This design was run with modified .lib files in place of the original ASAP7 PDK's. Gate delays, capacitances and power were changed (see the excerpt below), so these are not the results of the original ASAP7. The PDK's .lef, .gds and wire RC files are unchanged.

==> config.mk <==
export PLATFORM = asap7
export DESIGN_NAME = cm_arb_rr_lock
export DESIGN_NICKNAME = d
export VERILOG_FILES = /design/src/rtl/cm_arb_rr_lock.sv
export SDC_FILE = /design/constraint.sdc
export NUM_CORES = 1
export LEC_CHECK = 0
export BC_NLDM_LIB_FILES = /design/modified/asap7sc7p5t_AO_RVT_FF_nldm_211120.lib /design/modified/asap7sc7p5t_INVBUF_RVT_FF_nldm_220122.lib /design/modified/asap7sc7p5t_OA_RVT_FF_nldm_211120.lib /design/modified/asap7sc7p5t_SIMPLE_RVT_FF_nldm_211120.lib /design/modified/asap7sc7p5t_SEQ_RVT_FF_nldm_220123.lib
export BUFFER_PORTS_ARGS = -buffer_cell BUFx3_ASAP7_75t_R
export CAP_MARGIN = 10
export CORE_ASPECT_RATIO = 1.75
export CORE_MARGIN = 1
export CORE_UTILIZATION = 45
export CORNER = BC
export CTS_BUF_LIST = BUFx8_ASAP7_75t_R
export DETAILED_ROUTE_END_ITERATION = 7
export GPL_ROUTABILITY_DRIVEN = 0
export PLACE_DENSITY = 0.68
export SLEW_MARGIN = 20
export SYNTH_ARGS = -nofsm -noshare
export SYNTH_HDL_FRONTEND = slang
export SYNTH_SLANG_ARGS = --single-unit
==> constraint.sdc <==
# times in ps, capacitances in fF
create_clock -name clk -period 980 [get_ports clk]
set_input_delay 147 -clock clk [delete_from_list [all_inputs] [get_ports clk]]
set_output_delay 147 -clock clk [all_outputs]
set_load 3 [all_outputs]
==> src/rtl/cm_arb_rr_lock.sv <==
// AHB-Lite slave-port arbiter: priority + round-robin tie-break, locked-transfer
// ownership with timeout and a one-arbitration penalty for the timed-out owner.
module cm_arb_rr_lock #(
    parameter int unsigned REQ_NUM   = 4,
    parameter int unsigned PRI_WIDTH = 2,
    parameter int unsigned RR_EN     = 1,
    parameter int unsigned MAX_LOCK  = 16,
    localparam int unsigned IDX_W    = (REQ_NUM > 2) ? $clog2(REQ_NUM) : 1
) (
    input  logic                           clk,
    input  logic                           rst_n,
    input  logic [REQ_NUM-1:0]             req,
    input  logic [PRI_WIDTH*REQ_NUM-1:0]   pri,
    input  logic [REQ_NUM-1:0]             lock,
    input  logic                           ready,
    output logic [REQ_NUM-1:0]             gnt,
    output logic [IDX_W-1:0]               gnt_idx,
    output logic [REQ_NUM-1:0]             last_gnt,
    output logic                           locked
);

    localparam int unsigned CNT_W = (MAX_LOCK > 0) ? $clog2(MAX_LOCK + 1) : 1;
    localparam logic [CNT_W-1:0] CNT_MAX = '1;

    typedef enum logic {
        ST_ARB  = 1'b0,
        ST_LOCK = 1'b1
    } state_t;

    state_t               r_state;
    logic [IDX_W-1:0]     r_owner;
    logic [CNT_W-1:0]     r_lock_cnt;
    logic [REQ_NUM-1:0]   r_pen_mask;
    logic [IDX_W-1:0]     r_rr_ptr;
    logic [REQ_NUM-1:0]   r_last_gnt;

    logic [REQ_NUM-1:0]   w_eff_req;
    logic [PRI_WIDTH-1:0] w_top;
    logic [REQ_NUM-1:0]   w_cand;
    logic                 w_arb_found;
    logic [IDX_W-1:0]     w_arb_idx;
    logic                 w_hold;
    logic                 w_timeout;
    logic [IDX_W-1:0]     w_sel_idx;
    logic                 w_gnt_en;
    logic [REQ_NUM-1:0]   w_gnt;

    state_t               w_state_nxt;
    logic [IDX_W-1:0]     w_owner_nxt;
    logic [CNT_W-1:0]     w_cnt_nxt;
    logic [REQ_NUM-1:0]   w_pen_nxt;

    // Priority arbitration over requests, skipping a penalised master unless it is alone
    always_comb begin
        w_eff_req = req & ~r_pen_mask;
        if (w_eff_req == '0) begin
            w_eff_req = req;
        end

        w_top = '0;
        for (int unsigned i = 0; i < REQ_NUM; i++) begin
            if (w_eff_req[i] && (pri[i*PRI_WIDTH +: PRI_WIDTH] > w_top)) begin
                w_top = pri[i*PRI_WIDTH +: PRI_WIDTH];
            end
        end

        w_cand = '0;
        for (int unsigned i = 0; i < REQ_NUM; i++) begin
            w_cand[i] = w_eff_req[i] && (pri[i*PRI_WIDTH +: PRI_WIDTH] == w_top);
        end

        w_arb_found = 1'b0;
        w_arb_idx   = '0;
        if (RR_EN != 0) begin
            for (int unsigned k = 1; k <= REQ_NUM; k++) begin
                if (!w_arb_found && w_cand[IDX_W'((32'(r_rr_ptr) + k) % REQ_NUM)]) begin
                    w_arb_found = 1'b1;
                    w_arb_idx   = IDX_W'((32'(r_rr_ptr) + k) % REQ_NUM);
                end
            end
        end else begin
            for (int unsigned i = 0; i < REQ_NUM; i++) begin
                if (!w_arb_found && w_cand[i]) begin
                    w_arb_found = 1'b1;
                    w_arb_idx   = IDX_W'(i);
                end
            end
        end
    end

    // Lock owner bypasses arbitration while it keeps requesting
    always_comb begin
        w_hold    = (r_state == ST_LOCK) && req[r_owner];
        w_timeout = (MAX_LOCK != 0) && ((32'(r_lock_cnt) + 32'd1) == MAX_LOCK);
        w_sel_idx = w_hold ? r_owner : w_arb_idx;
        w_gnt_en  = (w_hold || w_arb_found) && ready && rst_n;
        w_gnt     = '0;
        if (w_gnt_en) begin
            w_gnt[w_sel_idx] = 1'b1;
        end
    end

    // Next-state logic; only evaluated into registers on ready cycles
    always_comb begin
        w_state_nxt = r_state;
        w_owner_nxt = r_owner;
        w_cnt_nxt   = r_lock_cnt;
        w_pen_nxt   = r_pen_mask;
        if (w_hold) begin
            w_pen_nxt = '0;
            if (!lock[r_owner]) begin
                w_state_nxt = ST_ARB;
                w_cnt_nxt   = '0;
            end else if (w_timeout) begin
                w_state_nxt          = ST_ARB;
                w_cnt_nxt            = '0;
                w_pen_nxt[r_owner]   = 1'b1;
            end else if (r_lock_cnt != CNT_MAX) begin
                w_cnt_nxt = r_lock_cnt + CNT_W'(1);
            end
        end else begin
            w_state_nxt = ST_ARB;
            w_cnt_nxt   = '0;
            if (w_arb_found) begin
                w_pen_nxt = '0;
                if (lock[w_arb_idx]) begin
                    if (MAX_LOCK == 1) begin
                        w_pen_nxt[w_arb_idx] = 1'b1;
                    end else begin
                        w_state_nxt = ST_LOCK;
                        w_owner_nxt = w_arb_idx;
                        w_cnt_nxt   = CNT_W'(1);
                    end
                end
            end
        end
    end

    always_ff @(posedge clk or negedge rst_n) begin
        if (!rst_n) begin
            r_state    <= ST_ARB;
            r_owner    <= '0;
            r_lock_cnt <= '0;
            r_pen_mask <= '0;
            r_rr_ptr   <= IDX_W'(REQ_NUM - 1);
            r_last_gnt <= '0;
        end else if (ready) begin
            r_state    <= w_state_nxt;
            r_owner    <= w_owner_nxt;
            r_lock_cnt <= w_cnt_nxt;
            r_pen_mask <= w_pen_nxt;
            if (w_gnt != '0) begin
                r_rr_ptr <= w_sel_idx;
                if (w_gnt != r_last_gnt) begin
                    r_last_gnt <= w_gnt;
                end
            end
        end
    end

    assign gnt      = w_gnt;
    assign gnt_idx  = w_gnt_en ? w_sel_idx : '0;
    assign last_gnt = r_last_gnt;
    assign locked   = (r_state == ST_LOCK);

endmodule

==> asap7_excerpts/config.mk <==
# Some lines of asap7/config.mk
# The design's config.mk overrides what is set with ?=.
export DONT_USE_CELLS          = *x1p*_ASAP7* *xp*_ASAP7*
export DONT_USE_CELLS          += SDF* ICG*
export MIN_ROUTING_LAYER       ?= M2
export MIN_CLK_ROUTING_LAYER   ?= M4
export MAX_ROUTING_LAYER       ?= M7
==> asap7_excerpts/tech.lef <==
# Some lines of asap7/lef/asap7_tech_1x_201209.lef
LAYER M1
  TYPE ROUTING ;
  DIRECTION VERTICAL ;
  PITCH 0.036 ;
  WIDTH 0.018 ;
END M1
LAYER M2
  TYPE ROUTING ;
  DIRECTION HORIZONTAL ;
  WIDTH 0.018 ;
  PITCH 0.045 0.036 ;
END M2
LAYER M3
  TYPE ROUTING ;
  DIRECTION VERTICAL ;
  PITCH 0.036 ;
  WIDTH 0.018 ;
END M3
LAYER M4
  TYPE ROUTING ;
  DIRECTION HORIZONTAL ;
  PITCH 0.048 ;
  WIDTH 0.024 ;
END M4
LAYER M5
  TYPE ROUTING ;
  DIRECTION VERTICAL ;
  PITCH 0.048 ;
  WIDTH 0.024 ;
END M5
LAYER M6
  TYPE ROUTING ;
  DIRECTION HORIZONTAL ;
  PITCH 0.064 ;
  WIDTH 0.032 ;
END M6
LAYER M7
  TYPE ROUTING ;
  DIRECTION VERTICAL ;
  PITCH 0.064 ;
  WIDTH 0.032 ;
  TYPE ROUTING ;
  DIRECTION VERTICAL ;
END M7
# Some lines of asap7/lef/asap7sc7p5t_28_R_1x_220121a.lef
SITE asap7sc7p5t
  CLASS CORE ;
  SIZE 0.054 BY 0.270 ;
END asap7sc7p5t
==> asap7_excerpts/setRC.tcl <==
# Some lines of asap7/setRC.tcl
# kohm/um and fF/um, for estimates until the routed wires are extracted.
set_layer_rc -layer M2 -resistance 4.62311E-02 -capacitance 1.84542E-01
set_layer_rc -layer M3 -resistance 3.63251E-02 -capacitance 1.53955E-01
set_layer_rc -layer M4 -resistance 2.03083E-02 -capacitance 1.89434E-01
set_layer_rc -layer M5 -resistance 1.93005E-02 -capacitance 1.71593E-01
set_layer_rc -layer M6 -resistance 1.18619E-02 -capacitance 1.76146E-01
set_layer_rc -layer M7 -resistance 1.25311E-02 -capacitance 1.47030E-01
set_wire_rc -signal -resistance 3.23151E-02 -capacitance 1.73323E-01
set_wire_rc -clock -resistance 5.13971E-02 -capacitance 1.44549E-01
==> asap7_excerpts/modified/cells.lib <==
/* Modified .lib (not the original ASAP7 values) */
/* An excerpt, not the whole library; the values are the modified ones that the flow read. Cells:
   for some kinds of gate, the type with the most instances after synthesis of run 1. It also covers
   part of the worst setup path after layout of run 1. Some of that path's arcs have their delay
   table, with only the index points near the path's slews and loads. Of an arc's conditions, only
   those that set its delay on the path are kept. The other tables are samples, cut to their first
   index points. Units and nominal conditions, the same in each file, are given once. Other cells,
   attributes and tables are omitted. */
/* /design/modified/asap7sc7p5t_AO_RVT_FF_nldm_211120.lib (modified) */
library (asap7sc7p5t_AO_RVT_FF_nldm_211120) {
  delay_model : table_lookup;
  capacitive_load_unit (1,ff);
  leakage_power_unit : "1pW";
  time_unit : "1ps";
  voltage_unit : "1V";
  input_threshold_pct_fall : 50;
  input_threshold_pct_rise : 50;
  nom_voltage : 0.77;
  output_threshold_pct_fall : 50;
  output_threshold_pct_rise : 50;
  slew_lower_threshold_pct_fall : 10;
  slew_lower_threshold_pct_rise : 10;
  slew_upper_threshold_pct_fall : 90;
  slew_upper_threshold_pct_rise : 90;
  lu_table_template (delay_template_7x7_x1) {
    variable_1 : input_net_transition;
    variable_2 : total_output_net_capacitance;
  }
  cell (AO21x1_ASAP7_75t_R) {
    area : 0.08748;
    leakage_power () {
      value : 62.3315;
    }
    pin (Y) {
      direction : output;
      function : "(A1 * A2) + (B)";
      max_capacitance : 46.08;
    }
    pin (A1) {
      direction : input;
      capacitance : 0.570407;
    }
    pin (A2) {
      direction : input;
      capacitance : 0.583439;
    }
    pin (B) {
      direction : input;
      capacitance : 0.583706;
    }
  }
  cell (AO21x2_ASAP7_75t_R) {
    area : 0.10206;
    pin (Y) {
      direction : output;
      function : "(A1 * A2) + (B)";
      max_capacitance : 92.16;
      timing () {
        related_pin : "A1";
        timing_sense : positive_unate;
        timing_type : combinational;
        cell_fall (delay_template_7x7_x1) {
          index_1 ("10, 20, 40");
          index_2 ("1.44, 2.88, 5.76");
          values ( \
            "31.6976, 35.8751, 42.8098", \
            "37.0479, 41.1533, 48.0599", \
            "45.7607, 50.0344, 57.056" \
          );
        }
      }
    }
    pin (A1) {
      direction : input;
      capacitance : 0.570064;
    }
    pin (A2) {
      direction : input;
      capacitance : 0.584713;
    }
    pin (B) {
      direction : input;
      capacitance : 0.584946;
    }
  }
  cell (AOI211x1_ASAP7_75t_R) {
    area : 0.17496;
    pin (Y) {
      direction : output;
      function : "(!A1 * !B * !C) + (!A2 * !B * !C)";
      max_capacitance : 46.08;
      timing () {
        related_pin : "C";
        timing_sense : negative_unate;
        timing_type : combinational;
        when : "(!A1 * A2 * !B)";
        cell_fall (delay_template_7x7_x1) {
          index_1 ("80, 160");
          index_2 ("1.44, 2.88");
          values ( \
            "32.5624, 44.5692", \
            "41.7927, 57.6339" \
          );
        }
      }
    }
    pin (A1) {
      direction : input;
      capacitance : 0.842508;
    }
    pin (A2) {
      direction : input;
      capacitance : 0.91724;
    }
    pin (B) {
      direction : input;
      capacitance : 0.897067;
    }
    pin (C) {
      direction : input;
      capacitance : 0.974906;
    }
  }
  cell (AOI22x1_ASAP7_75t_R) {
    area : 0.1458;
    pin (Y) {
      direction : output;
      function : "(!A1 * !B1) + (!A1 * !B2) + (!A2 * !B1) + (!A2 * !B2)";
      max_capacitance : 46.08;
      timing () {
        related_pin : "B2";
        timing_sense : negative_unate;
        timing_type : combinational;
        when : "(!A1 * A2 * B1)";
        cell_rise (delay_template_7x7_x1) {
          index_1 ("20, 40");
          index_2 ("1.44, 2.88, 5.76");
          values ( \
            "23.4777, 30.2363, 42.7491", \
            "28.6699, 36.5382, 50.4521" \
          );
        }
      }
    }
    pin (A1) {
      direction : input;
      capacitance : 1.103;
    }
    pin (A2) {
      direction : input;
      capacitance : 1.22816;
    }
    pin (B1) {
      direction : input;
      capacitance : 1.01493;
    }
    pin (B2) {
      direction : input;
      capacitance : 1.14868;
    }
  }
}
/* /design/modified/asap7sc7p5t_INVBUF_RVT_FF_nldm_220122.lib (modified) */
library (asap7sc7p5t_INVBUF_RVT_FF_nldm_211120) {
  lu_table_template (delay_template_7x7_x1) {
    variable_1 : input_net_transition;
    variable_2 : total_output_net_capacitance;
  }
  cell (BUFx2_ASAP7_75t_R) {
    area : 0.0729;
    leakage_power () {
      value : 50.4476;
    }
    pin (Y) {
      direction : output;
      function : "A";
      max_capacitance : 92.16;
    }
    pin (A) {
      direction : input;
      capacitance : 0.41547;
    }
  }
  cell (BUFx3_ASAP7_75t_R) {
    area : 0.08748;
    pin (Y) {
      direction : output;
      function : "A";
      max_capacitance : 92.16;
      timing () {
        related_pin : "A";
        timing_sense : positive_unate;
        timing_type : combinational;
        cell_fall (delay_template_7x7_x1) {
          index_1 ("5, 10, 20");
          index_2 ("1.44, 2.88, 5.76, 11.52, 23.04");
          values ( \
            "19.9675, 22.6085, 27.0634, 34.9317, 49.8166", \
            "22.6143, 25.2573, 29.7011, 37.5724, 52.4798", \
            "27.6725, 30.3093, 34.7614, 42.6538, 57.5492" \
          );
        }
      }
    }
    pin (A) {
      direction : input;
      capacitance : 0.499329;
    }
  }
  cell (INVx1_ASAP7_75t_R) {
    area : 0.04374;
    leakage_power () {
      value : 26.4191;
    }
    pin (Y) {
      direction : output;
      function : "!A";
      max_capacitance : 46.08;
      timing () {
        related_pin : "A";
        timing_sense : negative_unate;
        timing_type : combinational;
        cell_rise (delay_template_7x7_x1) {
          index_1 ("5, 10");
          index_2 ("0.72, 1.44, 2.88");
          values ( \
            "4.73622, 6.5371, 10.0635", \
            "6.08402, 8.07062, 11.5811" \
          );
        }
      }
    }
    pin (A) {
      direction : input;
      capacitance : 0.540136;
    }
  }
}
/* /design/modified/asap7sc7p5t_OA_RVT_FF_nldm_211120.lib (modified) */
library (asap7sc7p5t_OA_RVT_FF_nldm_211120) {
  lu_table_template (delay_template_7x7_x1) {
    variable_1 : input_net_transition;
    variable_2 : total_output_net_capacitance;
  }
  power_lut_template (power_template_7x7_x1) {
    variable_1 : input_transition_time;
    variable_2 : total_output_net_capacitance;
  }
  cell (OA21x2_ASAP7_75t_R) {
    area : 0.10206;
    leakage_power () {
      value : 100.634;
    }
    pin (Y) {
      direction : output;
      function : "(A1 * B) + (A2 * B)";
      max_capacitance : 92.16;
      internal_power () {
        related_pin : "B";
        when : "(!A1 * A2)";
        rise_power (power_template_7x7_x1) {
          index_1 ("5, 10");
          index_2 ("1.44, 2.88, 5.76");
          values ( \
            "0.214467, 0.224392, 0.235452", \
            "0.208639, 0.217906, 0.229553" \
          );
        }
      }
    }
    pin (A1) {
      direction : input;
      capacitance : 0.593623;
    }
    pin (A2) {
      direction : input;
      capacitance : 0.62255;
    }
    pin (B) {
      direction : input;
      capacitance : 0.610868;
    }
  }
  cell (OA33x2_ASAP7_75t_R) {
    area : 0.1458;
    pin (Y) {
      direction : output;
      function : "(A1 * B1) + (A1 * B2) + (A1 * B3) + (A2 * B1) + (A2 * B2) + (A2 * B3) + (A3 * B1) + (A3 * B2) + (A3 * B3)";
      max_capacitance : 92.16;
      timing () {
        related_pin : "A3";
        timing_sense : positive_unate;
        timing_type : combinational;
        when : "(!A1 * !A2 * B1 * B2 * B3)";
        cell_fall (delay_template_7x7_x1) {
          index_1 ("5, 10, 20");
          index_2 ("2.88, 5.76");
          values ( \
            "35.462, 40.938", \
            "36.809, 42.2778", \
            "39.7762, 45.2545" \
          );
        }
      }
    }
    pin (A1) {
      direction : input;
      capacitance : 0.55539;
    }
    pin (A2) {
      direction : input;
      capacitance : 0.527431;
    }
    pin (A3) {
      direction : input;
      capacitance : 0.589;
    }
    pin (B1) {
      direction : input;
      capacitance : 0.588324;
    }
    pin (B2) {
      direction : input;
      capacitance : 0.569676;
    }
    pin (B3) {
      direction : input;
      capacitance : 0.622929;
    }
  }
}
/* /design/modified/asap7sc7p5t_SIMPLE_RVT_FF_nldm_211120.lib (modified) */
library (asap7sc7p5t_SIMPLE_RVT_FF_nldm_250407) {
  lu_table_template (delay_template_7x7) {
    variable_1 : input_net_transition;
    variable_2 : total_output_net_capacitance;
  }
  power_lut_template (power_template_7x7) {
    variable_1 : input_transition_time;
    variable_2 : total_output_net_capacitance;
  }
  cell (AND3x1_ASAP7_75t_R) {
    area : 0.08748;
    cell_leakage_power : 77.3788;
    leakage_power () {
      value : 77.3788;
    }
    pin (Y) {
      direction : output;
      function : "(A * B * C)";
      max_capacitance : 46.08;
      timing () {
        related_pin : "A";
        timing_sense : positive_unate;
        timing_type : combinational;
        cell_rise (delay_template_7x7) {
          index_1 ("5, 10, 20");
          index_2 ("0.72, 1.44, 2.88");
          values ( \
            "18.5999, 21.6229, 26.7847", \
            "20.0827, 23.0889, 28.2428", \
            "23.0221, 26.044, 31.2141" \
          );
        }
      }
    }
    pin (A) {
      direction : input;
      capacitance : 0.640256;
    }
    pin (B) {
      direction : input;
      capacitance : 0.600198;
    }
    pin (C) {
      direction : input;
      capacitance : 0.632509;
    }
  }
  cell (NAND2x1_ASAP7_75t_R) {
    area : 0.08748;
    cell_leakage_power : 91.2785;
    leakage_power () {
      value : 91.2785;
    }
    pin (Y) {
      direction : output;
      function : "(!A) + (!B)";
      max_capacitance : 46.08;
      timing () {
        related_pin : "A";
        timing_sense : negative_unate;
        timing_type : combinational;
        cell_rise (delay_template_7x7) {
          index_1 ("5, 10");
          index_2 ("0.72, 1.44");
          values ( \
            "10.0039, 12.5868", \
            "12.1182, 14.7166" \
          );
        }
      }
      internal_power () {
        related_pin : "B";
        rise_power (power_template_7x7) {
          index_1 ("5, 10, 20");
          index_2 ("0.72, 1.44, 2.88");
          values ( \
            "0.165755, 0.181224, 0.195377", \
            "0.151178, 0.164599, 0.180209", \
            "0.146025, 0.154054, 0.164825" \
          );
        }
      }
    }
    pin (A) {
      direction : input;
      capacitance : 0.798445;
    }
    pin (B) {
      direction : input;
      capacitance : 0.799607;
    }
  }
  cell (NOR2x1_ASAP7_75t_R) {
    area : 0.08748;
    cell_leakage_power : 32.111;
    leakage_power () {
      value : 32.111;
    }
    pin (Y) {
      direction : output;
      function : "(!A * !B)";
      max_capacitance : 46.08;
      timing () {
        related_pin : "A";
        timing_sense : negative_unate;
        timing_type : combinational;
        cell_rise (delay_template_7x7) {
          index_1 ("5, 10");
          index_2 ("0.72, 1.44");
          values ( \
            "7.41358, 9.47765", \
            "8.74522, 10.8752" \
          );
        }
      }
    }
    pin (A) {
      direction : input;
      capacitance : 0.947813;
    }
    pin (B) {
      direction : input;
      capacitance : 0.960645;
    }
  }
  cell (OR4x1_ASAP7_75t_R) {
    area : 0.10206;
    cell_leakage_power : 51.2176;
    leakage_power () {
      value : 51.2176;
    }
    pin (Y) {
      direction : output;
      function : "(A) + (B) + (C) + (D)";
      max_capacitance : 46.08;
      timing () {
        related_pin : "A";
        timing_sense : positive_unate;
        timing_type : combinational;
        cell_rise (delay_template_7x7) {
          index_1 ("5, 10");
          index_2 ("0.72, 1.44, 2.88");
          values ( \
            "14.3988, 17.3718, 22.9474", \
            "16.4562, 19.4327, 25.0246" \
          );
        }
      }
    }
    pin (A) {
      direction : input;
      capacitance : 0.637222;
    }
    pin (B) {
      direction : input;
      capacitance : 0.595236;
    }
    pin (C) {
      direction : input;
      capacitance : 0.593964;
    }
    pin (D) {
      direction : input;
      capacitance : 0.61153;
    }
  }
  cell (TIEHIx1_ASAP7_75t_R) {
    area : 0.04374;
    cell_leakage_power : 0.795658;
    leakage_power () {
      value : 0.795658;
    }
    pin (H) {
      direction : output;
      function : "1";
    }
  }
  cell (XNOR2x2_ASAP7_75t_R) {
    area : 0.16038;
    cell_leakage_power : 146.647;
    leakage_power () {
      value : 146.647;
    }
    pin (Y) {
      direction : output;
      function : "(A * B) + (!A * !B)";
      max_capacitance : 92.16;
      timing () {
        related_pin : "A";
        timing_sense : non_unate;
        timing_type : combinational;
        cell_rise (delay_template_7x7) {
          index_1 ("5, 10");
          index_2 ("1.44, 2.88");
          values ( \
            "18.2471, 20.2424", \
            "19.2638, 21.2639" \
          );
        }
      }
    }
    pin (A) {
      direction : input;
      capacitance : 1.07142;
    }
    pin (B) {
      direction : input;
      capacitance : 1.0042;
    }
  }
}
/* /design/modified/asap7sc7p5t_SEQ_RVT_FF_nldm_220123.lib (modified) */
library (asap7sc7p5t_SEQ_RVT_FF_nldm_220123) {
  lu_table_template (delay_template_7x7) {
    variable_1 : input_net_transition;
    variable_2 : total_output_net_capacitance;
  }
  power_lut_template (passive_power_template_7x1) {
    variable_1 : input_transition_time;
  }
  cell (DFFASRHQNx1_ASAP7_75t_R) {
    area : 0.37908;
    leakage_power () {
      value : 200.205;
    }
    pin (QN) {
      direction : output;
      function : "IQN";
      max_capacitance : 46.08;
      timing () {
        related_pin : "CLK";
        timing_sense : non_unate;
        timing_type : rising_edge;
        cell_rise (delay_template_7x7) {
          index_1 ("5, 10");
          index_2 ("0.72, 1.44");
          values ( \
            "35.4661, 38.8568", \
            "36.9206, 40.321" \
          );
        }
      }
    }
    pin (CLK) {
      direction : input;
      capacitance : 0.347175;
      internal_power () {
        when : "(!D * !RESETN * !SETN * !QN)";
        rise_power (passive_power_template_7x1) {
          index_1 ("5, 10, 20");
          values ( \
            "0.24753, 0.243948, 0.240479" \
          );
        }
      }
    }
    pin (D) {
      direction : input;
      capacitance : 0.430166;
    }
    pin (RESETN) {
      direction : input;
      capacitance : 0.554007;
    }
    pin (SETN) {
      direction : input;
      capacitance : 0.803477;
    }
    ff (IQN,IQNN) {
      clear : "!SETN";
      clocked_on : "CLK";
      next_state : "!D";
      preset : "!RESETN";
    }
  }
}
Results with the modified .lib:
# Word level (Yosys, flattened, before mapping)
# Cells that the tools add are included.
totals:
  in_bits: 19
  output_inout_bits: 11
  register_bits: 18
op_classes:
  muxes: 49
  bitwise_logic: 3
  order_cmp: 13
  reduce_logical: 29
  eq_ne: 9
  add_sub_neg: 6
ops:
  columns: ["op", "n"]
  rows:
  - ["$mux W4", 6]
  - ["$lt A2 B3 Y1 const B", 7]
  - ["$mux W1", 20]
  - ["$mux W2", 10]
  - ["$mux W5", 4]
  - ["$logic_and A1 B1 Y1", 16]
  - ["$bmux W1 S2", 7]
  - ["$eq A2 B2 Y1", 4]
  - ["$reduce_and A2 Y1", 4]
  - ["$add A5 B1 Y6 const B", 1]
  - ["$eq A6 B5 Y1 const B", 1]
  - ["$gt A2 B2 Y1", 3]
  - ["$add A5 B1 Y5 const B", 1]
  - ["$ne A5 B5 Y1 const B", 1]
  - ["$add A2 B1 Y2 const B", 2]
  - ["$add A2 B2 Y2 const B", 2]
  - ["$and A4 B4 Y4", 1]
  - ["$demux W1 S2", 2]
  - ["$ge A2 B1 Y1 const B", 2]
  - ["$logic_not A4 Y1", 1]
  - ["$ne A4 B3 Y1 const B", 1]
  - ["$ne A4 B4 Y1", 1]
  - ["$not A4 Y4", 1]
  - ["$reduce_and A4 Y1", 1]
  - ["8 further kinds", 10]

# Longest topological paths before layout
# Gate-level depths: netlist of run 1.
depth:
  ltp_word: 37
  depth_mapped: 16
  ltp_nobuf: 14

# Worst setup path after synthesis of run 1
# Ideal clock, no wire load.
synth_timing:
  path_kind: "input-to-output"
  start: "input req[2]"
  end: "output gnt[3]"
  setup_slack_ps: 252.0
  cell_stages: 13
  required_ps: 833.0
  t_arrival_ps: 581.0
  cell_sequence: "BUFx6f > AO222x2 > AO211x2 > AO32x1 > OA33x2 > AO21x2 > AO21x2 > OA211x2 > OA21x2 > OA31x2 > NOR2x1 > OR3x1 > INVx1"
synth_between:
  elab_chain_cells: 34
  elab_cells_between_ends: 57
synth_rtl:
  columns: ["element", "line_no", "text"]
  rows:
  - ["start, declared", "12", "input logic [REQ_NUM-1:0] req,"]
  - ["$and A4 B4 Y4", "55", "w_eff_req = req & ~r_pen_mask;"]
  - ["$logic_not A4 Y1", "56", "if (w_eff_req == '0) begin"]
  - ["$mux W4", "56", null]
  - ["$logic_and A1 B1 Y1", "62", "if (w_eff_req[i] && (pri[i*PRI_WIDTH +: PRI_WIDTH] > w_top)) begin"]
  - ["$mux W2", "62", null]
  - ["$gt A2 B2 Y1", "62", null]
  - ["$logic_and A1 B1 Y1", "62", null]
  - ["$mux W2", "62", null]
  - ["(+18 left out)", null, null]
  - ["$logic_and A1 B1 Y1", "76", "if (!w_arb_found && w_cand[IDX_W'((32'(r_rr_ptr) + k) % REQ_NUM)]) begin"]
  - ["$mux W2", "76", null]
  - ["$mux W2", "95", "w_sel_idx = w_hold ? r_owner : w_arb_idx;"]
  - ["$lt A2 B3 Y1 (not written as such) / $ge A2 B1 Y1 (equally long branches)", "99", "w_gnt[w_sel_idx] = 1'b1;"]
  - ["$logic_and A1 B1 Y1 (not written as such)", "99", null]
  - ["$mux W1 (not written as such)", "99", null]
  - ["$demux W1 S2", "99", null]
  - ["$mux W4 (*)", "98", "if (w_gnt_en) begin"]
  - ["end, declared", "16", "output logic [REQ_NUM-1:0] gnt,"]
# Every way passes the cells marked *; elsewhere a longest branch is shown, timed or not. The select of a mux whose other input is x is not followed.

# Worst setup path in the final report of run 1
layout_timing:
  start: "input req[3]"
  end: "output gnt[1]"
# Same word-level chain as after synthesis.

# Cells and area after synthesis of run 1, for the excerpt's cell types
synth_cells_by_type:
  columns: ["cell", "n", "area_um2"]
  rows:
  - ["INVx1", 34, 1.487]
  - ["NAND2x1", 21, 1.837]
  - ["DFFASRHQNx1", 18, 6.823]
  - ["OA21x2", 18, 1.837]
  - ["AO21x1", 17, 1.487]
  - ["AND3x1", 9, 0.787]
  - ["XNOR2x2", 7, 1.123]
  - ["AOI22x1", 5, 0.729]
  - ["OR4x1", 5, 0.510]
  - ["NOR2x1", 5, 0.437]
  - ["BUFx2", 4, 0.292]
  - ["AOI211x1", 3, 0.525]
  - ["AO21x2", 3, 0.306]
  - ["OA33x2", 1, 0.146]
  - ["BUFx3", 1, 0.087]
  - ["TIEHIx1", 1, 0.044]
  - ["other types (23)", 65, 8.675]
  - ["all cells", 217, 27.133]

# Worst setup path after layout of run 1, arc by arc
# Loads are pin plus wire capacitance. Wire resistance can move a delay away from a plain table lookup.
layout_path_start:
  path_kind: "input-to-output"
  port_arrival_ps: 147.0
layout_arcs:
  columns: ["cell", "pins", "edges", "input_wire_delay_ps", "input_slew_ps", "output_load_fF", "cell_delay_ps", "out_arrival_ps"]
  rows:
  - ["BUFx3", "A->Y", "fall->fall", 0.0, 0.1, 6.07, 24.7, 171.7]
  - ["AO222x2", "B1->Y", "fall->fall", 0.3, 22.3, 3.52, 62.7, 234.8]
  - ["AO211x2", "A2->Y", "fall->fall", 0.3, 28.6, 1.76, 36.2, 271.3]
  - ["AO32x1", "B2->Y", "fall->fall", 0.1, 15.0, 0.71, 40.1, 311.5]
  - ["OA33x2", "A3->Y", "fall->fall", 0.1, 14.7, 3.06, 38.5, 350.1]
  - ["AO21x2", "A1->Y", "fall->fall", 0.2, 18.7, 4.81, 44.9, 395.2]
  - ["AO21x2", "A1->Y", "fall->fall", 0.3, 29.0, 3.84, 47.4, 442.8]
  - ["AOI22x1", "B2->Y", "fall->rise", 0.2, 24.9, 3.76, 35.6, 478.6]
  - ["AO21x1", "A1->Y", "rise->rise", 0.3, 50.0, 7.73, 61.6, 540.5]
  - ["AOI211x1", "C->Y", "rise->fall", 0.5, 85.0, 1.91, 37.1, 578.1]
  - ["OA21x2", "B->Y", "fall->fall", 0.1, 55.1, 2.21, 28.6, 606.8]
  - ["BUFx3", "A->Y", "fall->fall", 0.2, 11.5, 3.14, 26.3, 633.2]
layout_capture:
  t_arrival_ps: 633.6
  required_ps: 833.0
  setup_slack_ps: 199.4

Results with the modified .lib:
==> results of run 1 <==
stage by stage:
step | instances | total power [uW] | instance area, um^2 | hold WS, ps | util [%]
2_1_floorplan | 234 | 163 | 27.9 | 43.2 | -
3_3_place_gp | 329 | 180 | 31.8 | 45.8 | 54.5
3_5_place_dp | 329 | 181 | 31.8 | 45.7 | 54.5
4_1_cts | 333 | 205 | 32.5 | 46.3 | 55.7
5_1_grt | 333 | 214 | 32.5 | 47.3 | 55.7
6_report | 333 | 204 | 32.5 | 46.6 | 55.7
worst max-delay path, cell delays in order:
cell and delay, ps:
BUFx3 25, AO222x2 63, AO211x2 36, AO32x1 40
OA33x2 38, AO21x2 45, AO21x2 47, AOI22x1 36
AO21x1 62, AOI211x1 37, OA21x2 29, BUFx3 26
sequential cells by signal, indices dropped and copies added (netlist names):
signal / cells
r_rr_ptr: 2
locked: 1
r_lock_cnt: 5
r_pen_mask: 4
r_owner: 2
last_gnt: 4
cells in the final DEF, fill, tap and decap left out, drive strengths merged, types with 6 or more instances in the layout:
| cell type | instances |
|---|---|
| AO21 | 20 |
| DFFASRHQN | 18 |
| XNOR2 | 7 |
| BUF | 33 |
| AOI21 | 9 |
| TIEHI | 18 |
| NAND2 | 21 |
| AND3 | 11 |
| OA21 | 18 |
| INV | 35 |
| AND2 | 8 |
| OA211 | 6 |
logic make-up (layout without fill, tap and decap cells):
group | count (synthesis) | count (layout) | synth area share, %
flip-flops | 18 | 18 | 25.1
other | 1 | 18 | 0.161
XOR/XNOR | 7 | 7 | 4.14
buffers and inverters | 43 | 68 | 8.70
AND/OR/NAND/NOR | 65 | 65 | 22.5
AO/OA/AOI/OAI | 83 | 83 | 39.3
cells in the mapped netlist, drive strengths merged (3+ instances only):
library cell	n	area (um^2)
AND2	8	0.700
AND3	11	0.991
AND4	4	0.408
AO21	20	1.79
AO211	5	1.17
AO222	3	0.525
AOI21	9	1.05
AOI211	3	0.525
AOI22	5	0.729
BUF	8	0.816
DFFASRHQN	18	6.82
INV	35	1.55
NAND2	21	1.84
NOR2	5	0.437
OA21	18	1.84
OA211	6	0.700
OA31	3	0.656
OAI21	3	0.350
OR2	3	0.262
OR3	4	0.365
OR4	5	0.510
XNOR2	7	1.12
routing by layer:
layer	GRT usage, %	vias to the layer above	share of wire [%]
M1	-	841	-
M2	12.2	1141	31
M3	18.5	89	59
M4	1.69	17	6.5
M5	2.29	0	3.5
M6	0	0	0
M7	0	-	0
area by class of cell:
| class | instances | area share, % |
|---|---|---|
| Timing Repair Buffer | 29 | 7.82 |
| Clock buffer | 4 | 2.16 |
| Tie cell | 18 | 2.43 |
| Sequential cell | 18 | 21.0 |
| Tap cell | 74 | 6.65 |
| Inverter | 35 | 4.76 |
| Multi-Input combinational cell | 155 | 55.2 |
worst paths after layout:
| path | endpoint | slack (ps) |
|---|---|---|
| min in group asynchronous | r_pen_mask[0] | 104 |
| worst max-delay path | gnt[1] | 199 |
| worst min register to register | r_lock_cnt[3] | 47 |
| max in group asynchronous | r_rr_ptr[0] | 847 |
| worst min-delay path | r_lock_cnt[3] | 47 |
| worst max register to register | last_gnt[0] | 384 |
power groups by stage:
stage,logic [uW],registers (uW),clock network (uW)
floorplan,125,38.0,0
global placement,137,43.8,0
detailed placement,138,43.5,0
CTS,138,43.3,24.4
global route,144,44.3,25.2
finish,137,43.3,24.0
==> reports/qor.csv, run 1 <==
metric;value;unit
diodes;0;
status;completed;
rsz0062_at_grt;no;
clk_root_buffer_cell;BUFx8;
nFillCells;358;
fmaxAchievable;1280;MHz
wl_m3;319;um
multi_input_area;17.9;um^2
core_area;58.3;um^2
syn_area;27.1;um^2
ys_seq_area_share;25.1;%
worst_pin_slew;85.0;ps
peakVddDrop;2.66;mV
cts_buffers;3;
cts_tree;done;
drive_above_1_share;37.8;%
finalCriticalPeriod;781;ps
cts_buffer_depth;2;
m2Wirelength;167;um
path_class;input port to output pin;
cts_hold_buffers;0;
layout_setup_ws;199;ps
ys_types;39;
pre_cts_ws;198;ps
hold_depth;1;
fin_skew;1.56;ps
worstPathRequired;833;ps
p_sw;97.0;uW
clk_pin_slew_worst_paths;15;ps
cap_violations;0;
area_growth;19.6;%
reg2reg_from;r_pen_mask[0];
drv_slew;0;
grt_remaining_overflow;0;
syn_area_per_cell;0.125;um^2
drc;0;
wl;542;um
slew-limit-headroom;73.4;%
via_per_inst;6.27;
start_util;46.6;%
cts_resized;0;
internal_power;107;uW
grt_max_degree;21;
die_area;96.6;um^2
min_from;r_lock_cnt[3];
dpl.hpwl;464;um
end_kind;output pin;
portBuffers;29;
post-route-period-util;79.6;%
routed-wl-m4;35;um
arrival;634;ps
path_max_fanout;9;
pwr-share-clk;11.7;%
swShare;47.5;%
vias;2088;
setup_viol;0;
hold_viol;0;
pwr-share-seq;21.2;%
startpoint_type;input port;
p_per_area;6300;nW/um^2
cts_sinks;18;
cts_setup_buffers;0;
tns;0;ps
clk_latency;55;ps
h-tree-depth;1;
critPathLaunch;req[3];
ant_nets;0;
reg2regPathDepth;14;
io_pins;30;
async_flop_share;100;%
drt_iter0_markers;55;
grt_pass1_vias;2074;
synth-main-ff-cell;DFFASRHQNx1;
ys_warn_count;1;
leakagePower;0.0149;uW
synthCells;217;
combPwrFrac;67.1;%
fin_nets;279;
grt_use_total;7.31;%
grt_first_pass_wirelength;902;um
hold_class;register to register;
routedWlPerCell;1.63;um
die_w;7.87;um
synth_seq_cells;18;
rows;37;
fp.dieH;12.3;um
dr.pass1.iters;3;
regArea;6.82;um^2
(Power assumes the default switching activity.)
==> run 2, diff against run 1 <==
--- a/config.mk
+++ b/config.mk
@@ -5,6 +5,7 @@
 export SDC_FILE = /design/constraint.sdc
 export NUM_CORES = 1
 export LEC_CHECK = 0
+export ABC_AREA = 1
 export BC_NLDM_LIB_FILES = /design/modified/asap7sc7p5t_AO_RVT_FF_nldm_211120.lib /design/modified/asap7sc7p5t_INVBUF_RVT_FF_nldm_220122.lib /design/modified/asap7sc7p5t_OA_RVT_FF_nldm_211120.lib /design/modified/asap7sc7p5t_SIMPLE_RVT_FF_nldm_211120.lib /design/modified/asap7sc7p5t_SEQ_RVT_FF_nldm_220123.lib
 export BUFFER_PORTS_ARGS = -buffer_cell BUFx3_ASAP7_75t_R
 export CAP_MARGIN = 10
@@ -15,7 +16,7 @@
 export CTS_BUF_LIST = BUFx8_ASAP7_75t_R
 export DETAILED_ROUTE_END_ITERATION = 7
 export GPL_ROUTABILITY_DRIVEN = 0
-export PLACE_DENSITY = 0.68
+export PLACE_DENSITY = 0.67
 export SLEW_MARGIN = 20
 export SYNTH_ARGS = -nofsm -noshare
 export SYNTH_HDL_FRONTEND = slang
==> constraint.sdc (replaced) <==
# times in ps, capacitances in fF
create_clock -name clk -period 740 [get_ports clk]
set_input_delay 111 -clock clk [delete_from_list [all_inputs] [get_ports clk]]
set_output_delay 111 -clock clk [all_outputs]
set_load 3 [all_outputs]
Results with the modified .lib:
==> run 2 against run 1 <==
Clock power is 35% higher. Total power is 41% higher. Wire length is 0.55% lower. Combinational power is 53% higher. Hold slack worse by 3.3 ps. Critical endpoint unchanged. Largest cell class unchanged.
==> reports/qor.csv, run 2 <==
metric;value;unit;change
hold_depth;1;;unchanged
wl;539;um;-0.55%
cts_resized;0;;unchanged
via_per_inst;5.44;;-13%
cts_setup_buffers;0;;unchanged
cap_violations;0;;unchanged
leakagePower;0.0170;uW;+14%
drv_slew;0;;unchanged
setup_viol;0;;unchanged
min_from;r_lock_cnt[4];;
rrSetupSlack;228;ps;-156 ps
reg2regPathDepth;27;;+13
top_register;r_lock_cnt;;
nFillCells;377;;+5.3%
cts_tree;done;;
grt_remaining_overflow;0;;unchanged
peakVddDrop;2.39;mV;-10%
synth-main-ff-cell;DFFASRHQNx1;;
design_area;35.5;um^2;+9.4%
yosysMostFrequentCell;INVx1;;
async_flop_share;100;%;unchanged
yosys.area.top_type_share;23.1;%;-2.0 points
ys_warn_count;1;;unchanged
synth_compound_area_share;22.5;%;-17 points
rows;39;;+5.4%
tns;0;ps;unchanged
status;completed;;
synth_fa_ha_area_share;0;%;unchanged
core_area;63.7;um^2;+9.3%
cts_buffers;3;;unchanged
clk_pin_slew_worst_paths;16;ps;about the same
syn_area;29.5;um^2;+8.9%
dr.pass1.iters;2;;-1
synth_comb_area_leader;simple AND/OR/NAND/NOR gates;;
synth-simple-area-share;38.2;%;+16 points
ant_nets;0;;unchanged
dpl.hpwl;466;um;+0.30%
h-tree-depth;1;;unchanged
wl_m3;320;um;+0.31%
path_max_fanout;6;;-3
hold_viol;0;;unchanged
path_class;input port to output pin;;
start_util;46.4;%;-0.19 points
rsz0062_at_grt;no;;
drive_above_1_share;25.5;%;-12 points
reg2reg_from;r_pen_mask[2];;
worst_pin_slew;79.2;ps;-5.82 ps
die_w;8.12;um;+3.2%
diodes;0;;unchanged
finalCriticalPeriod;653;ps;
power;288;uW;+41%
end_kind;output pin;;
final_cell_mix;43 x INVx1, 36 x NOR2x1, 35 x OAI21x1, 29 x BUFx3, 27 x NAND2x1;;
fin_nets;318;;+14%
ys_types;26;;-33%
largest_reg_flops;5;;unchanged
fp.dieH;12.7;um;+3.6%
routedWlPerCell;1.43;um;-12%
hold_class;register to register;;
fin_skew;1.65;ps;+0.0856 ps
p_per_area;8110;nW/um^2;+29%
grt_first_pass_wirelength;930;um;+3.1%
worstPathRequired;629;ps;-204 ps
clk_root_buffer_cell;BUFx8;;
synthTopCellsByArea;DFFASRHQNx1 23%, OAI21x1 14%, NOR2x1 11%;;
routed-wl-m4;27;um;-23%
area_growth;20.2;%;
io_pins;30;;unchanged
yosys-top-cells-count;43 x INVx1, 36 x NOR2x1, 35 x OAI21x1, 27 x NAND2x1, 18 x DFFASRHQNx1;;
synth_xor_area_share;7.70;%;+3.6 points
dpl_cell_area;34.8;um^2;+9.6%
hold_ws;43.3;ps;-3.25 ps
layout_commonest_cell;INVx1;;
slew-limit-headroom;75.3;%;+1.8 points
drt_iter0_markers;13;;-76%
hold_end;r_lock_cnt[4];;
m2Wirelength;173;um;+3.6%
startpoint_type;input port;;
drc;0;;unchanged
r2r-end;last_gnt[0];;
post-route-period-util;88.3;%;
clk_latency;56;ps;about the same
die_area;103;um^2;+7.0%
fmaxAchievable;1530;MHz;
synth_top_cell_by_area;DFFASRHQNx1;;
synthCells;251;;+16%
cts_sinks;18;;unchanged
arrival;542;ps;-91 ps
cts_buffer_depth;2;;unchanged
syn_area_per_cell;0.118;um^2;-5.9%
grt_max_degree;20;;-4.8%
synth_seq_cells;18;;unchanged
cts_hold_buffers;0;;unchanged
ys_seq_area_share;23.1;%;-2.0 points
portBuffers;29;;unchanged
grt_pass1_vias;2144;;+3.4%
grt_use_total;7.08;%;-0.22 points
vias;2045;;-2.1%
run 2: cell types whose count changed after synthesis, moves of 7 or more:
cell / delta
NAND2x2: +8
NOR2x1: +31
OAI21x1: +32
NOR2x2: +7
NOR3x1: +8
AOI21x1: -7
OA21x2: -14
XNOR2x2: -7
INVx1: +9
XOR2x2: +12
run 2: final cells by class:
cell class | instances | area (um^2) | share of cell area, %
tie cells | 18 | 0.787 | 2.22
repair buffers | 29 | 2.54 | 7.15
well taps | 78 | 2.27 | 6.41
multi-input cells | 181 | 20.2 | 56.8
clock buffers | 4 | 0.700 | 1.97
inverters | 48 | 2.20 | 6.20
flip-flops and latches | 18 | 6.82 | 19.2
run 2: through the flow:
step                      std cells  util (%)  setup slack (ps)
after floorplan                 268         -               166
after global placement          372      54.6              86.3
after detailed placement        372      54.6              85.9
after CTS                       376      55.7              85.0
after global routing            376      55.7              56.9
final                           376      55.7              86.6
run 2: worst max path at each step:
stage,start,end,slack [ps]
floorplan,req[2],gnt_idx[0],166
global placement,req[1],gnt[1],86
detailed placement,req[2],gnt[1],86
CTS,req[2],gnt[1],85
global route,req[2],gnt[1],57
finish,req[1],gnt[1],87
run 2: kinds of logic after synthesis:
| family | count (synthesis) |
|---|---|
| AOI/OAI and AO/OA | 60 |
| buffers and inverters | 51 |
| and+or+nand+nor | 107 |
| xor gates and xnor gates | 14 |
| DFF | 18 |
| other | 1 |
run 2: power breakdown:
group	internal (uW)	total (uW)	switching, uW	leakage (uW)
clock	22.3	32.3	9.95	0.000353
sequential	32.0	47.1	15.1	0.00202
combinational	73.6	209	135	0.0146
run 2: worst max-delay path: stages:
cell and delay [ps]:
BUFx3 20, NAND2x1 12, NAND2x2 18, NOR2x2 13
OAI21x1 19, NOR2x1 17, NOR2x2 13, INVx2 7
OAI21x1 13, NAND2x1 16, NOR2x1 12, OAI21x1 12
OAI21x1 27, XOR2x2 29, NOR3x1 18, NOR2x1 16
NAND2x1 15, NAND2x1 24, NOR2x1 13, OAI21x1 27
OAI21x1 27, INVx4 12, NOR2x2 15, BUFx3 31
run 2: routing by layer:
| metal | GRT usage, % | vias to the layer above | share of wire [%] |
|---|---|---|---|
| M6 | 0 | 0 | 0 |
| M1 | - | 866 | - |
| M2 | 12.3 | 1089 | 32 |
| M4 | 1.43 | 20 | 5.0 |
| M3 | 17.3 | 70 | 59 |
| M7 | 0 | - | 0 |
| M5 | 2.85 | 0 | 3.3 |
==> run 3, diff against run 2 <==
--- a/config.mk
+++ b/config.mk
@@ -9,7 +9,7 @@
 export BC_NLDM_LIB_FILES = /design/modified/asap7sc7p5t_AO_RVT_FF_nldm_211120.lib /design/modified/asap7sc7p5t_INVBUF_RVT_FF_nldm_220122.lib /design/modified/asap7sc7p5t_OA_RVT_FF_nldm_211120.lib /design/modified/asap7sc7p5t_SIMPLE_RVT_FF_nldm_211120.lib /design/modified/asap7sc7p5t_SEQ_RVT_FF_nldm_220123.lib
 export BUFFER_PORTS_ARGS = -buffer_cell BUFx3_ASAP7_75t_R
 export CAP_MARGIN = 10
-export CORE_ASPECT_RATIO = 1.75
+export CORE_ASPECT_RATIO = 0.7
 export CORE_MARGIN = 1
 export CORE_UTILIZATION = 45
 export CORNER = BC
Results with the modified .lib:
==> run 3 against run 2 <==
Combinational power about the same. Total power decreased by 2.3%. Maximum frequency decreased by 0.95%. Clock power decreased by 20%. Wire length decreased by 1.1%.
==> reports/qor.csv, run 3 (synthesis gave the netlist of run 2 again) <==
metric;value;unit;change
crit_end;gnt[1];;
m2Wirelength;252;um;+46%
reg2reg_from;r_pen_mask[2];;
grt_use_total;6.58;%;-0.51 points
clk_pin_slew_worst_paths;15;ps;about the same
rows;24;;-38%
cts_hold_buffers;0;;unchanged
post-route-period-util;89.1;%;+0.85 points
end_kind;output pin;;
path_max_fanout;6;;unchanged
finalCriticalPeriod;660;ps;+6.30 ps
peakVddDrop;2.31;mV;-3.6%
cp.depth;26;;+8.3%
arrival;549;ps;+6 ps
cp_common_cell;OAI21x1;;
pre_cts_ws;84.7;ps;-1.20 ps
ant_nets;0;;unchanged
cts_buffer_depth;2;;unchanged
layout_setup_ws;80.3;ps;-6.30 ps
fmaxAchievable;1520;MHz;-0.95%
die_w;11.7;um;+44%
drive_above_1_share;25.3;%;-0.25 points
grt_pass1_vias;1889;;-12%
clk_latency;55;ps;about the same
path_class;input port to output pin;;
fin_skew;1.37;ps;-0.279 ps
path_buf_inv;5;;+1
reg2regPathDepth;29;;+7.4%
vias;2116;;+3.5%
worstPathRequired;629;ps;about the same
fin_nets;318;;unchanged
final_util;55.3;%;-0.43 points
crit_slowest_cell;OAI21x1;;
final_cell_mix;43 x INVx1, 36 x NOR2x1, 35 x OAI21x1, 29 x BUFx3, 27 x NAND2x1;;
setup_viol;0;;unchanged
leakagePower;0.0169;uW;-0.52%
worst_pin_slew;83.1;ps;+3.89 ps
cts_setup_buffers;0;;unchanged
dpl.hpwl;462;um;-0.79%
cts_sinks;18;;unchanged
tns;0;ps;unchanged
rsz0062_at_grt;no;;
dr.pass1.iters;3;;+1
core_area;62.3;um^2;-2.2%
slew-limit-headroom;74.0;%;-1.2 points
critPathMaxStageDelay;32;ps;about the same
grt_first_pass_wirelength;867;um;-6.8%
area_growth;16.6;%;
start_util;47.4;%;+1.0 points
drt_iter0_markers;38;;+25
critPathLaunch;req[1];;
clk_root_buffer_cell;BUFx8;;
grt_remaining_overflow;0;;unchanged
cap_violations;0;;unchanged
hold_viol;0;;unchanged
wl;533;um;-1.1%
p_per_area;8170;nW/um^2;+0.72%
wl_m3;209;um;-35%
r2r-end;last_gnt[0];;
die_area;103;um^2;-0.74%
fp.dieH;8.78;um;-31%
io_pins;30;;unchanged
diodes;0;;unchanged
status;completed;;
startpoint_type;input port;;
portBuffers;29;;unchanged
layout_commonest_cell;INVx1;;
routed-wl-m4;58;um;+110%
drv_slew;0;;unchanged
cts_tree;done;;
drc;0;;unchanged
top_register;r_lock_cnt;;
hold_class;register to register;;
largest_reg_flops;5;;unchanged
cts_buffers;3;;unchanged
cts_resized;0;;unchanged
h-tree-depth;1;;unchanged
cp_top_family;simple AND/OR/NAND/NOR gates;;
rrSetupSlack;225;ps;-3 ps
grt_max_degree;20;;unchanged
via_per_inst;6.13;;+13%
routedWlPerCell;1.54;um;+7.8%
## run 3: how the worst min path moves through the flow
stage | startpoint | end | cells past startpoint
after detailed placement | r_lock_cnt[4] | r_lock_cnt[4] | 1
after global routing | r_lock_cnt[4] | r_lock_cnt[4] | 1
after global placement | r_lock_cnt[4] | r_lock_cnt[4] | 1
after CTS | r_lock_cnt[4] | r_lock_cnt[4] | 1
final | r_lock_cnt[4] | r_lock_cnt[4] | 1
after floorplan | r_lock_cnt[4] | r_lock_cnt[4] | 1
## run 3: power breakdown
| part | leakage [uW] | switching, uW | internal, uW |
|---|---|---|---|
| combinational | 0.0146 | 135 | 73.7 |
| clock | 0.000265 | 9.07 | 16.8 |
| sequential | 0.00202 | 15.1 | 32.0 |
| total | 0.0169 | 159 | 123 |
## run 3: worst reg2reg max path, delay by kind of cell (launching register included)
family          cells  stage delay (ps)
buf+inv             2               22
compound gates      7              140
simple gates       19              268
xor+xnor            1               25
flops               1               47
## run 3: layout make-up
type                            count  area [um^2]
Fill cell                         376         27.8
Multi-Input combinational cell    181         20.2
Sequential cell                    18         6.82
Timing Repair Buffer               29         2.54
Inverter                           48         2.20
Tap cell                           48         1.40
Tie cell                           18        0.787
Clock buffer                        3        0.525
## run 3: metal layers
metal / vias up / part of all wire (%) / GRT usage [%]
M1: 864 / - / -
M2: 1115 / 47 / 18.1
M3: 118 / 39 / 10.5
M4: 19 / 11 / 2.36
M5: 0 / 2.6 / 1.24
M6: 0 / 0 / 0
M7: - / 0 / 0
## run 3: metrics by stage
stage          total power (uW)  area [um^2]  std cells  hold WS [ps]
2_1_floorplan               228         30.3        268          38.9
3_3_place_gp                257         33.9        342          40.6
3_5_place_dp                257         33.9        342          40.9
4_1_cts                     283         34.5        345          41.4
5_1_grt                     295         34.5        345          41.7
6_report                    282         34.5        345          41.5
